<file path="src/rtl/sensor_pattern_gen.sv">
// Image-sensor emulator: divided pixel clock, frame/line timing, test patterns.
// Ports: sys_clk/sys_rst_n, enable/mode/fixed_val in; pix_clk/pix_data/valids/frame_done/frame_cnt out.
module sensor_pattern_gen #(
  parameter int DATA_W   = 8,
  parameter int PCLK_DIV = 4,
  parameter int H_ACTIVE = 100,
  parameter int H_BLANK  = 20,
  parameter int V_ACTIVE = 20,
  parameter int V_BLANK  = 4
) (
  input  logic              sys_clk,
  input  logic              sys_rst_n,
  input  logic              enable,
  input  logic [1:0]        mode,
  input  logic [DATA_W-1:0] fixed_val,
  output logic              pix_clk,
  output logic [DATA_W-1:0] pix_data,
  output logic              frame_valid,
  output logic              line_valid,
  output logic              frame_done,
  output logic [15:0]       frame_cnt
);

  localparam int HT   = H_ACTIVE + H_BLANK;
  localparam int VT   = V_ACTIVE + V_BLANK;
  localparam int HALF = PCLK_DIV / 2;
  localparam int DW   = $clog2(PCLK_DIV);
  // at least 4 bits so the checkerboard can always pick bit 3
  localparam int HW   = ($clog2(HT) < 4) ? 4 : $clog2(HT);
  localparam int VW   = ($clog2(VT) < 4) ? 4 : $clog2(VT);

  typedef enum logic [1:0] {
    IDLE, ACTIVE, HBLANK, VBLANK
  } state_t;

  state_t state, state_nx;

  logic [DW-1:0]     div_cnt;
  logic              tick;
  logic [HW-1:0]     h_cnt, h_inc;
  logic [VW-1:0]     v_cnt, v_inc;
  logic              h_wrap, v_last, act_last;
  logic              start, done;
  logic [1:0]        mode_q;
  logic [DATA_W-1:0] fix_q, run_cnt, pattern;

  assign tick = (div_cnt == DW'(HALF - 1));

  always_ff @(posedge sys_clk or negedge sys_rst_n) begin
    if (!sys_rst_n) begin
      div_cnt <= '0;
      pix_clk <= 1'b0;
    end else begin
      if (div_cnt == DW'(PCLK_DIV - 1)) begin
        div_cnt <= '0;
        pix_clk <= 1'b1;
      end else begin
        div_cnt <= div_cnt + DW'(1);
        if (tick) pix_clk <= 1'b0;
      end
    end
  end

  assign h_wrap   = (h_cnt == HW'(HT - 1));
  assign h_inc    = h_wrap ? '0 : h_cnt + HW'(1);
  assign v_last   = (v_cnt == VW'(VT - 1));
  assign v_inc    = v_last ? '0 : v_cnt + VW'(1);
  assign act_last = (v_cnt == VW'(V_ACTIVE - 1));

  always_ff @(posedge sys_clk or negedge sys_rst_n) begin
    if (!sys_rst_n) state <= IDLE;
    else            state <= state_nx;
  end

  always_comb begin
    state_nx = state;
    start    = 1'b0;
    done     = 1'b0;
    if (tick) begin
      unique case (state)
        IDLE: begin
          if (enable) begin
            state_nx = ACTIVE;
            start    = 1'b1;
          end
        end
        ACTIVE: begin
          if (h_inc == HW'(H_ACTIVE)) state_nx = HBLANK;
        end
        HBLANK: begin
          if (h_wrap) state_nx = act_last ? VBLANK : ACTIVE;
        end
        VBLANK: begin
          if (h_wrap && v_last) begin
            done = 1'b1;
            if (enable) begin
              state_nx = ACTIVE;
              start    = 1'b1;
            end else begin
              state_nx = IDLE;
            end
          end
        end
        default: state_nx = IDLE;
      endcase
    end
  end

  // leaving VBLANK wraps h/v to 0 on its own, so IDLE always sits at h=v=0
  always_ff @(posedge sys_clk or negedge sys_rst_n) begin
    if (!sys_rst_n) begin
      h_cnt   <= '0;
      v_cnt   <= '0;
      run_cnt <= '0;
      mode_q  <= '0;
      fix_q   <= '0;
    end else if (start) begin
      h_cnt   <= '0;
      v_cnt   <= '0;
      run_cnt <= '0;
      mode_q  <= mode;
      fix_q   <= fixed_val;
    end else if (tick && state != IDLE) begin
      h_cnt <= h_inc;
      if (h_wrap) v_cnt <= v_inc;
      if (state == ACTIVE) run_cnt <= run_cnt + DATA_W'(1);
    end
  end

  always_ff @(posedge sys_clk or negedge sys_rst_n) begin
    if (!sys_rst_n) begin
      frame_done <= 1'b0;
      frame_cnt  <= '0;
    end else begin
      frame_done <= done;
      if (done) frame_cnt <= frame_cnt + 16'd1;
    end
  end

  always_comb begin
    pattern = '0;
    unique case (mode_q)
      2'd0: pattern = run_cnt;
      2'd1: pattern = DATA_W'(h_cnt);
      2'd2: pattern = (h_cnt[3] ^ v_cnt[3]) ? '1 : '0;
      default: pattern = fix_q;
    endcase
  end

  // frame_valid ends with the last active pixel of the last line
  assign line_valid  = (state == ACTIVE);
  assign frame_valid = line_valid || (state == HBLANK && !act_last);
  assign pix_data    = line_valid ? pattern : '0;

endmodule

</file>
<file path="config.mk">
export PLATFORM = ihp-sg13g2
export DESIGN_NAME = sensor_pattern_gen
export DESIGN_NICKNAME = d
export VERILOG_FILES = /design/src/rtl/sensor_pattern_gen.sv
export SDC_FILE = /design/constraint.sdc
export NUM_CORES = 1
export LEC_CHECK = 0
export BUFFER_PORTS_ARGS = -buffer_cell sg13g2_buf_2
export CAP_MARGIN = 30
export CELL_PAD_IN_SITES_DETAIL_PLACEMENT = 0
export CELL_PAD_IN_SITES_GLOBAL_PLACEMENT = 1
export CORE_MARGIN = 24
export CORE_UTILIZATION = 40
export CTS_CLUSTER_SIZE = 5
export DETAILED_ROUTE_END_ITERATION = 8
export GPL_TIMING_DRIVEN = 0
export PLACE_DENSITY = 0.84
export REMOVE_ABC_BUFFERS = 1
export SLEW_MARGIN = 20
export SYNTH_ARGS = -nofsm -noshare
export SYNTH_HDL_FRONTEND = slang
export SYNTH_SLANG_ARGS = --single-unit
</file>
<file path="constraint.sdc">
create_clock -name sys_clk -period 1.35 [get_ports sys_clk]
set_clock_uncertainty 0.1 [all_clocks]
set_input_delay 0.27 -clock sys_clk [delete_from_list [all_inputs] [get_ports sys_clk]]
set_output_delay 0.27 -clock sys_clk [all_outputs]
set_load 0.05 [all_outputs]
</file>
==> summary.md, run 1 <==
| Metric | Value |
|---|---|
| Fmax | 690 MHz |
| Die Wd | 162 µm |
| Critical path data arrival time | 1.08 ns |
| Well-tap cell count | 0 |
| Sequential fraction of the synthesis area | 49.4% |
| Final Hold Viols | 0 |
| Worst hold-check path type | input port to register |
| Register bit total from synthesis | 52 |
| Routed Wire Length | 11.2 mm |
| Utilization of the core after routing | 53.9% |
| Initial antenna violation count | 0 |
| CTS Root Cell | sg13g2_buf_4 |
| Failing checks | negative setup slack |
| Kind of start point of the critical path | register |
| Starting DRC count in detailed routing | 169 |
| Count of mapped cells out of synthesis | 305 |
| Num rows | 29 |
| Vias in the first global route | 2606 |
| Clock buffers created by TritonCTS | 9 |
| Gr usage total | 5.60% |
| Number of buffers between clock root and the deepest sink | 2 |
| Cell leakage power | 405 nW |
| Startpoint-to-endpoint class of the critical path | register to primary output |
| IR drop worst, VDD | 4.50 mV |
| Type of destination of the critical path | primary output |
| Number of warning messages in the yosys log | 1 |
| Global-route wire length before repair | 16.7 mm |
| DRC violations left | 0 |
| Placed wire-length estimate | 7.57 mm |
| Max-capacitance violation count | 0 |
| RSZ-0062 raised after global routing | true |
| Height of the die | 162 µm |
| Sum of internal, switching and leakage power | 2.93 mW |
| Combined area of all synthesized cells | 5160 µm² |
| Number of top-level design ports | 41 |
| Final ANT Viol Nets | 0 |
| Top_reg_cell synth | sg13g2_dfrbpq_1 |
| Synth cell types | 32 |
| Routed length per placed instance | 26.2 µm |
| Pins over their fanout limit | 0 |
| Minimum period implied by the final worst setup slack | 1.45 ns |
| Power per unit of standard cell area | 437 nW/µm² |
| Number of failing setup endpoints in the final timing report | 35 |
| Initial Utilization | 41.5% |
| Die Area | 26100 µm² |
| Transition time of the tightest slew-check pin | 0.287 ns |
| Count of nets after finishing | 437 |
| Headroom to the max-slew limit | 88.5% |
| Minimum setup slack in the final design | -0.0998 ns |
| Floorplan core area | 12400 µm² |
| Status | finished, violations left |
| Clock tree from TritonCTS | built |
| Fraction of final layout cells with drive strength greater than 1 | 30.5% |
| Overflow left after global routing | 0 |
| Pre-CTS setup slack | -0.528 ns |
| I/O Buffers | 40 |
| RD Place Congestion | 0.502 |
| Via total after detailed routing | 2668 |
| Clock Latency Late Sink | 0.24 ns |
| Total clock sinks | 52 |
| Post-CTS clock slew at the launch and capture registers of the worst setup and hold paths | 0.06 ns |
| Number of detailed-routing iterations run before antenna repair | 4 |
| Largest net degree at the start of global routing | 9 |
| Critical path peak fanout | 2 |
| Period Utilization, post-route | 107% |
| H-tree level count | 3 |
| Required time at the worst-slack endpoint | 0.98 ns |
| Final Max Slew Viols | 0 |
| Growth of design area from synthesis to finish | 29.8% |
| Vias per Instance | 6.26 |
| Number of antenna diodes | 0 |
| Synthesized area per cell | 16.9 µm² |
-- repair_timing --
| item | CTS | global route |
|---|---|---|
| gates cloned | 0 | 0 |
| endpoints found under the setup margin | 53 | 51 |
| setup buffers | 49 | 17 |
| pin swaps | 16 | 18 |
| gates resized for setup | 60 | 45 |
| hold buffers | 0 | 0 |
-- cell families after synthesis --
kind of cell | share of synthesized area, %
buffers and inverters | 4.40
DFF | 49.4
muxes | 6.68
AOI/OAI and AO/OA | 10.5
xor gates and xnor gates | 6.19
and+or+nand+nor | 22.8
-- Yosys cell counts (9+ instances only) --
cell | count | area share, %
sg13g2_nor3_1 | 12 | 2.1
sg13g2_nand3_1 | 12 | 2.1
sg13g2_nor2_1 | 26 | 3.7
sg13g2_xnor2_1 | 15 | 4.2
sg13g2_a21oi_1 | 22 | 3.9
sg13g2_nand2_1 | 19 | 2.7
sg13g2_mux2_1 | 19 | 6.7
sg13g2_a22oi_1 | 9 | 1.9
sg13g2_inv_1 | 17 | 1.8
sg13g2_nand4_1 | 13 | 2.7
sg13g2_o21ai_1 | 20 | 3.5
sg13g2_dfrbpq_1 | 52 | 49
-- layout make-up --
cell class	count	area (µm²)
Fill cell	674	5720
Sequential cell	52	2570
Multi-Input combinational cell	222	2530
Timing Repair Buffer	122	1330
Clock buffer	9	131
Inverter	17	111
Clock inverter	4	21.8
-- power by group --
part           total, mW  internal, mW  switching, mW
registers           2.07          2.06         0.0102
logic              0.243         0.112          0.131
clock network      0.613         0.255          0.357
total               2.93          2.43          0.498
-- final timing paths --
kind / startpoint / endpoint / slack, ns / cells after the start
max reg2reg: h_cnt[1] / v_cnt[4] / -0.06 / 7
max in group asynchronous: sys_rst_n / frame_cnt[1] / 0.33 / 4
max: state[1] / pix_data[3] / -0.1 / 8
min reg2reg: frame_cnt[15] / frame_cnt[15] / 0.19 / 1
min: mode[0] / mode_q[0] / 0.11 / 3
min in group asynchronous: sys_rst_n / h_cnt[2] / 0.27 / 2
-- critical path: stages (launching register included) --
cell	delay (ns)
sg13g2_dfrbpq_1	0.18
sg13g2_buf_2	0.08
sg13g2_inv_4	0.03
sg13g2_nand2_2	0.06
sg13g2_buf_8	0.10
sg13g2_inv_8	0.02
sg13g2_o21ai_1	0.05
sg13g2_a221oi_1	0.13
sg13g2_buf_4	0.19
-- routing by layer --
layer	global-route usage, %	wire, µm	vias to the layer above
Metal5	0	0	-
Metal3	8.61	4670	83
Metal1	-	-	1356
Metal4	0.363	559	0
Metal2	14.1	5940	1229
-- flip-flops by register name, indices dropped and copies added, names as in the netlist --
signal / cells
div_cnt: 2
fix_q: 8
frame_cnt: 16
frame_done: 1
h_cnt: 7
mode_q: 2
pix_clk: 1
run_cnt: 8
state: 2
v_cnt: 5
-- layout by cell type, fill, tap and decap left out, drive strengths merged, types with 8 or more instances in the layout --
cell and n:
buf 131, dfrbpq 52, nor2 26, a21oi 22
inv 21, o21ai 20, mux2 19, nand2 19
xnor2 15, nor3 14, nand4 13, nand3 12
a22oi 9, nor2b 8, nor4 8
-- per-stage QoR --
step           cells  hold WS, ns  TNS, ns  cell area, µm²
6_report         426        0.107    -1.23            6700
5_1_grt          426       0.0897    -5.11            6700
4_1_cts          411        0.105   -0.432            6330
3_5_place_dp     352        0.175   -15.06            5540
3_3_place_gp     331        0.165   -20.23            5390
2_1_floorplan    291        0.167    -6.65            5020
Power figures use the tool's default switching activity.
==> inputs of run 2 (changes only) <==
--- a/config.mk
+++ b/config.mk
@@ -15,8 +15,7 @@
 export DETAILED_ROUTE_END_ITERATION = 8
 export GPL_TIMING_DRIVEN = 0
 export PLACE_DENSITY = 0.84
-export REMOVE_ABC_BUFFERS = 1
-export SLEW_MARGIN = 20
+export SLEW_MARGIN = 25
 export SYNTH_ARGS = -nofsm -noshare
 export SYNTH_HDL_FRONTEND = slang
 export SYNTH_SLANG_ARGS = --single-unit
==> run 2 against run 1 <==
- the flow still finishes with violations (negative setup slack)
- clock power up 4.2%
- cell area up 4.7%
- critical path depth unchanged
- register-to-register slack worse by 0.04 ns
- final cell count up 1.2%
- die area unchanged
- sequential power about the same
- count of clock-buffer cells in the layout up 3
- largest cell class unchanged
==> summary.md, run 2 (synthesis results as in run 1) <==
| Metric | Value |
|---|---|
| Net switching power | 0.507 mW (+1.7%) |
| H-tree level count | 3 (unchanged) |
| Initial antenna violation count | 0 (unchanged) |
| Global-route wire length before repair | 17.1 mm (+2.4%) |
| Vias in the first global route | 2536 (-2.7%) |
| Part of the power in registers | 69.6% (-1.2 points) |
| RSZ-0062 raised after global routing | true |
| Gr usage total | 5.72% (+0.12 points) |
| Critical path data arrival time | 1.10 ns (+0.02 ns) |
| Routed Wire Length | 11.5 mm (+3.2%) |
| Kind of start point of the critical path | register |
| Number of hold buffers added after CTS | 0 (unchanged) |
| Clock Latency Late Sink | 0.24 ns (about the same) |
| Final Hold Viols | 0 (unchanged) |
| Period Utilization, post-route | 109% (+1.7 points) |
| Post-CTS clock slew at the launch and capture registers of the worst setup and hold paths | 0.06 ns (about the same) |
| Initial Utilization | 41.5% (unchanged) |
| Number of failing setup endpoints in the final timing report | 36 (+2.9%) |
| I/O Buffers | 40 (unchanged) |
| Placed wire-length estimate | 7.97 mm (+5.2%) |
| Critical path's top delay family | buffers and inverters |
| Fraction of final layout cells with drive strength greater than 1 | 31.1% (+0.57 points) |
| Num rows | 29 (unchanged) |
| Internal power | 2.47 mW (+1.7%) |
| Power per unit of standard cell area | 425 nW/µm² (-2.8%) |
| Register with the most flip-flops | frame_cnt |
| Final ANT Viol Nets | 0 (unchanged) |
| Overflow left after global routing | 0 (unchanged) |
| Proportion of total power due to net switching | 17.0% (about the same) |
| Count of nets after finishing | 439 (+0.46%) |
| Status | finished, violations left |
| Count of buffering cells on the critical path with inverters included | 5 (unchanged) |
| Well-tap cell count | 0 (unchanged) |
| Commonest non-fill, non-tap cell in the layout | sg13g2_buf_1 |
| Die Wd | 162 µm (unchanged) |
| Die Area | 26100 µm² (unchanged) |
| Delay of the slowest critical-path stage | 0.20 ns (about the same) |
| Number of top-level design ports | 41 (unchanged) |
| Number of buffers between clock root and the deepest sink | 2 (unchanged) |
| RD Place Congestion | 0.528 (+5.3%) |
| Fmax | 679 MHz (-1.6%) |
| Max-capacitance violation count | 0 (unchanged) |
| Number of antenna diodes | 0 (unchanged) |
| Headroom to the max-slew limit | 89.5% (+0.95 points) |
| Net count after synthesis | 318 |
| CP Cell Sequence | buf_8 > inv_8 > nand2_2 > buf_8 > inv_8 > o21ai_1 > a221oi_1 > buf_4 |
| DRC violations left | 0 (unchanged) |
| Clock buffers created by TritonCTS | 9 (unchanged) |
| Final standard cell area without fillers | 7010 µm² (+4.7%) |
| Clock tree from TritonCTS | built |
| Number of detailed-routing iterations run before antenna repair | 4 (unchanged) |
| Via total after detailed routing | 2637 (-1.2%) |
| Cell leakage power | 398 nW (-1.7%) |
| Largest net degree at the start of global routing | 9 (unchanged) |
| Routed length per placed instance | 26.7 µm (+2.0%) |
| Pins over their fanout limit | 0 (unchanged) |
| Most frequent cells in the layout | 51 x sg13g2_buf_1, 38 x sg13g2_buf_2, 37 x sg13g2_dfrbpq_1 |
| Final Max Slew Viols | 0 (unchanged) |
| Starting DRC count in detailed routing | 215 (+27%) |
| Growth of design area from synthesis to finish | 35.9% |
| Required time at the worst-slack endpoint | 0.98 ns (about the same) |
| Hold Worst Slack | 0.0893 ns (-0.0180 ns) |
| Height of the die | 162 µm (unchanged) |
| Critical path peak fanout | 2 (unchanged) |
| Minimum setup slack in the final design | -0.123 ns (-0.0236 ns) |
| Total clock sinks | 52 (unchanged) |
| Transition time of the tightest slew-check pin | 0.264 ns (-0.0237 ns) |
| Floorplan core area | 12400 µm² (unchanged) |
| Minimum period implied by the final worst setup slack | 1.47 ns (+0.0236 ns) |
| Startpoint-to-endpoint class of the critical path | register to primary output |
| IR drop worst, VDD | 7.12 mV (+58%) |
| Flip-flop count of the largest register, all copies and words added | 16 (unchanged) |
| CTS Root Cell | sg13g2_buf_4 |
| Clk pwr share | 21.4% (+0.5 points) |
| Area after DPL | 5700 µm² (+2.9%) |
| Worst hold-check path type | input port to register |
| Regs by FF count | frame_cnt x16, fix_q x8, run_cnt x8 |
| Type of destination of the critical path | primary output |
| Failing checks | negative setup slack |
| Vias per Instance | 6.12 (-2.3%) |
| Part of the total power dissipated in combinational logic | 9.0% (+0.7 points) |
| Slowest-stage cell, CP | sg13g2_dfrbpq_2 |
## run 2: path summary, 6_finish.rpt
| kind | from | to | slack (ns) | depth (start not counted) |
|---|---|---|---|---|
| max in group asynchronous | sys_rst_n | frame_cnt[12] | 0.34 | 4 |
| min in group asynchronous | sys_rst_n | frame_cnt[14] | 0.26 | 2 |
| worst min-delay path | mode[0] | mode_q[0] | 0.09 | 3 |
| worst max register to register | state[1] | frame_cnt[8] | -0.10 | 8 |
| worst min register to register | frame_cnt[15] | frame_cnt[15] | 0.18 | 1 |
| worst max-delay path | state[1] | pix_data[3] | -0.12 | 8 |
## run 2: layout make-up
class / instances / area [µm²]
plain buffers: 10 / 192
clock buffers: 12 / 152
clock inverters: 4 / 21.8
fillers: 640 / 5410
inverters: 17 / 123
multi-input cells: 222 / 2530
flip-flops and latches: 52 / 2570
repair buffers: 114 / 1420
## run 2: routing by layer
metal / wire, µm / GRT usage (%) / share of wire [%]
Metal3: 4930 / 8.94 / 43
Metal5: 0 / 0 / 0
Metal4: 380 / 0.190 / 3.3
Metal2: 6210 / 14.4 / 54
## run 2: power groups by stage
stage / clock network [mW] / logic [mW] / registers [mW]
6_report: 0.639 / 0.268 / 2.07
5_1_grt: 0.721 / 0.284 / 2.07
4_1_cts: 0.655 / 0.245 / 2.07
3_5_place_dp: 0 / 0.183 / 2.10
3_3_place_gp: 0 / 0.170 / 2.10
2_1_floorplan: 0 / 0.108 / 2.09
## run 2: stage by stage
step                      power, mW  setup WS (ns)  utilization [%]  std cells  setup TNS, ns
final                          2.98         -0.123             56.5        431          -1.56
after global routing           3.08         -0.200             56.5        431          -4.49
after CTS                      2.97         -0.167             53.4        410         -0.988
after detailed placement       2.28         -0.563             45.9        362         -12.41
after global placement         2.27         -0.189             44.9        345          -4.67
after floorplan                2.20        -0.0106                -        305        -0.0203
## run 2: repair_timing
item | in CTS | in global routing
setup buffers | 34 | 24
pin swaps | 22 | 14
endpoints found under the setup margin | 51 | 47
resized for setup | 84 | 29
## run 2: worst register-to-register path, delay by kind of cell (launching register included)
| family | cells | stage delay (ns) |
|---|---|---|
| AND/OR/NAND/NOR | 4 | 0.64 |
| XOR/XNOR | 1 | 0.13 |
| flip-flops | 1 | 0.20 |
| buffers and inverters | 3 | 0.24 |
==> inputs of run 3 (changes only) <==
--- a/config.mk
+++ b/config.mk
@@ -5,9 +5,9 @@
 export SDC_FILE = /design/constraint.sdc
 export NUM_CORES = 1
 export LEC_CHECK = 0
-export BUFFER_PORTS_ARGS = -buffer_cell sg13g2_buf_2
+export BUFFER_PORTS_ARGS = -buffer_cell sg13g2_buf_4
 export CAP_MARGIN = 30
-export CELL_PAD_IN_SITES_DETAIL_PLACEMENT = 0
+export CELL_PAD_IN_SITES_DETAIL_PLACEMENT = 1
 export CELL_PAD_IN_SITES_GLOBAL_PLACEMENT = 1
 export CORE_MARGIN = 24
 export CORE_UTILIZATION = 40
==> run 3 against run 2 <==
- first-iteration DRC count increased by 7.9%
- hold slack improved by 0.0096 ns
- non-clock buffer count is 23 higher
- sequential share of layout area is 2.1 points lower
- the flow still finishes with violations (negative setup slack)
- sequential power about the same
- cell area rose by 6.0%
==> summary.md, run 3 (synthesis results as in run 1) <==
| Metric | Value |
|---|---|
| Growth of design area from synthesis to finish | 44.1% |
| Via total after detailed routing | 3053 (+16%) |
| Flip-flop count of the largest register, all copies and words added | 16 (unchanged) |
| Headroom to the max-slew limit | 87.8% (-1.7 points) |
| Floorplan core area | 12400 µm² (unchanged) |
| RSZ-0062 raised after global routing | true |
| Die Wd | 162 µm (unchanged) |
| Number of top-level design ports | 41 (unchanged) |
| Post-route non-filler standard cell count | 454 (+5.3%) |
| Minimum period implied by the final worst setup slack | 1.52 ns (+0.0461 ns) |
| Final ANT Viol Nets | 0 (unchanged) |
| Initial antenna violation count | 0 (unchanged) |
| Number of detailed-routing iterations run before antenna repair | 4 (unchanged) |
| Capture endpoint of the worst hold path | mode_q[0] |
| Critical path peak fanout | 8 (+6) |
| Fmax | 658 MHz (-3.0%) |
| Well-tap cell count | 0 (unchanged) |
| Post-CTS clock slew at the launch and capture registers of the worst setup and hold paths | 0.06 ns (about the same) |
| Clock Latency Late Sink | 0.24 ns (about the same) |
| Startpoint of the lowest-slack hold path | mode[0] |
| Period Utilization, post-route | 113% (+3.4 points) |
| Register with the most flip-flops | frame_cnt |
| Number of cells traversed by the worst hold path | 3 (unchanged) |
| Fraction of final layout cells with drive strength greater than 1 | 34.4% (+3.3 points) |
| Number of failing setup endpoints in the final timing report | 45 (+25%) |
| Count of placed standard cells including taps | 363 (+0.28%) |
| DRC violations left | 0 (unchanged) |
| Routed wire length on Metal4 | 1.37 mm (+260%) |
| Largest net degree at the start of global routing | 9 (unchanged) |
| Number of antenna diodes | 0 (unchanged) |
| Number of hold buffers added after CTS | 0 (unchanged) |
| Clock buffers created by TritonCTS | 9 (unchanged) |
| Net count after synthesis | 318 (unchanged) |
| Height of the die | 162 µm (unchanged) |
| Cell leakage power | 322 nW (-19%) |
| Type of destination of the critical path | primary output |
| Routed Wire Length | 15.9 mm (+38%) |
| Status | finished, violations left |
| Commonest non-fill, non-tap cell in the layout | sg13g2_buf_1 |
| Placed wire-length estimate | 8.92 mm (+12%) |
| Power per unit of standard cell area | 405 nW/µm² (-4.7%) |
| Final Hold Viols | 0 (unchanged) |
| Kind of start point of the critical path | register |
| Initial Utilization | 41.5% (unchanged) |
| Startpoint-to-endpoint class of the critical path | register to primary output |
| Regs by FF count | frame_cnt x16, fix_q x8, run_cnt x8 |
| Global-route wire length before repair | 21.4 mm (+25%) |
| H-tree level count | 3 (unchanged) |
| Worst hold-check path type | input port to register |
| WL Metal3 | 5.78 mm (+17%) |
| I/O Buffers | 40 (unchanged) |
| Count of nets after finishing | 462 (+5.2%) |
| Setup slack, reg-to-reg | -0.15 ns (-0.05 ns) |
| Metal2 Wirelength | 8.74 mm (+41%) |
| Clock tree from TritonCTS | built |
| Failing checks | negative setup slack |
| Die Area | 26100 µm² (unchanged) |
| Vias per Instance | 6.72 (+9.9%) |
| Transition time of the tightest slew-check pin | 0.305 ns (+0.0417 ns) |
| Gr usage total | 7.25% (+1.5 points) |
| Pins over their fanout limit | 0 (unchanged) |
| Number of buffers between clock root and the deepest sink | 2 (unchanged) |
| RD Place Congestion | 0.526 (-0.51%) |
| Minimum setup slack in the final design | -0.170 ns (-0.0461 ns) |
| Final Max Slew Viols | 0 (unchanged) |
| Worst Reg-to-Reg Cells | 9 (+1) |
| Most frequent cells in the layout | 71 x sg13g2_buf_1, 47 x sg13g2_buf_4, 37 x sg13g2_dfrbpq_1 |
| Overflow left after global routing | 0 (unchanged) |
| Worst reg2reg endpoint | frame_cnt[7] |
| Max-capacitance violation count | 0 (unchanged) |
| Required time at the worst-slack endpoint | 0.98 ns (about the same) |
| Vias in the first global route | 2875 (+13%) |
| Starting DRC count in detailed routing | 232 (+7.9%) |
| Num rows | 29 (unchanged) |
| Routed length per placed instance | 35.1 µm (+31%) |
| Total clock sinks | 52 (unchanged) |
| Hold Worst Slack | 0.0989 ns (+0.00957 ns) |
| Top Layer Used | Metal5 |
| Critical path data arrival time | 1.15 ns (+0.05 ns) |
| CTS Root Cell | sg13g2_buf_4 |
| Reg-to-reg critical path startpoint | h_cnt[1] |
| IR drop worst, VDD | 9.77 mV (+37%) |
[run 3: cell count changes in the layout (fill, tap and decap cells not counted), moves of 6 or more]
cell | before | now
sg13g2_a21oi_1 | 12 | 6
sg13g2_a21oi_2 | 10 | 16
sg13g2_buf_1 | 51 | 71
sg13g2_buf_2 | 38 | 13
sg13g2_buf_4 | 21 | 47
[run 3: per-stage QoR]
stage / setup slack (ns) / util [%] / setup TNS (ns) / area [µm²] / power [mW]
5_1_grt: -0.253 / 59.9 / -7.69 / 7430 / 3.11
3_3_place_gp: -0.190 / 46.7 / -4.52 / 5800 / 2.28
6_report: -0.170 / 59.9 / -3.71 / 7430 / 3.01
3_5_place_dp: -0.526 / 47.7 / -13.03 / 5930 / 2.30
4_1_cts: -0.138 / 55.5 / -2.43 / 6890 / 2.98
2_1_floorplan: -0.0106 / - / -0.0203 / 5210 / 2.20
[run 3: metal layers]
layer | global-route usage (%) | vias up
Metal1 | - | 1413
Metal2 | 20.1 | 1481
Metal3 | 9.84 | 156
Metal4 | 0.294 | 3
Metal5 | 0 | -
[run 3: critical path: stages (launching register included)]
cell,delay [ns]
sg13g2_dfrbpq_1,0.19
sg13g2_buf_8,0.08
sg13g2_buf_16,0.07
sg13g2_buf_16,0.07
sg13g2_nand3_1,0.05
sg13g2_o21ai_1,0.08
sg13g2_a221oi_1,0.17
sg13g2_buf_4,0.18
[run 3: timing repair]
item	4_1_cts	5_1_grt
gates resized for setup	74	65
pin swaps	30	36
setup buffers	49	43
endpoints found under the setup margin	53	53
[run 3: report_power, final]
part           switching, mW  internal [mW]
combinational          0.150          0.136
sequential            0.0107           2.06
clock                  0.372          0.281
[run 3: worst max-delay path by stage]
stage,endpoint,startpoint,depth (start not counted)
after floorplan,frame_cnt[5],v_cnt[0],6
after global placement,frame_cnt[15],v_cnt[0],6
after detailed placement,fix_q[6],h_cnt[4],9
after CTS,pix_data[3],mode_q[1],7
after global routing,pix_data[3],mode_q[1],7
final,pix_data[3],mode_q[1],7
[run 3: area by class of cell]
class | instances | area, µm²
fillers | 791 | 4980
multi-input cells | 222 | 2630
flip-flops and latches | 52 | 2570
repair buffers | 136 | 1710
plain buffers | 11 | 223
clock buffers | 12 | 152
inverters | 17 | 123
clock inverters | 4 | 21.8
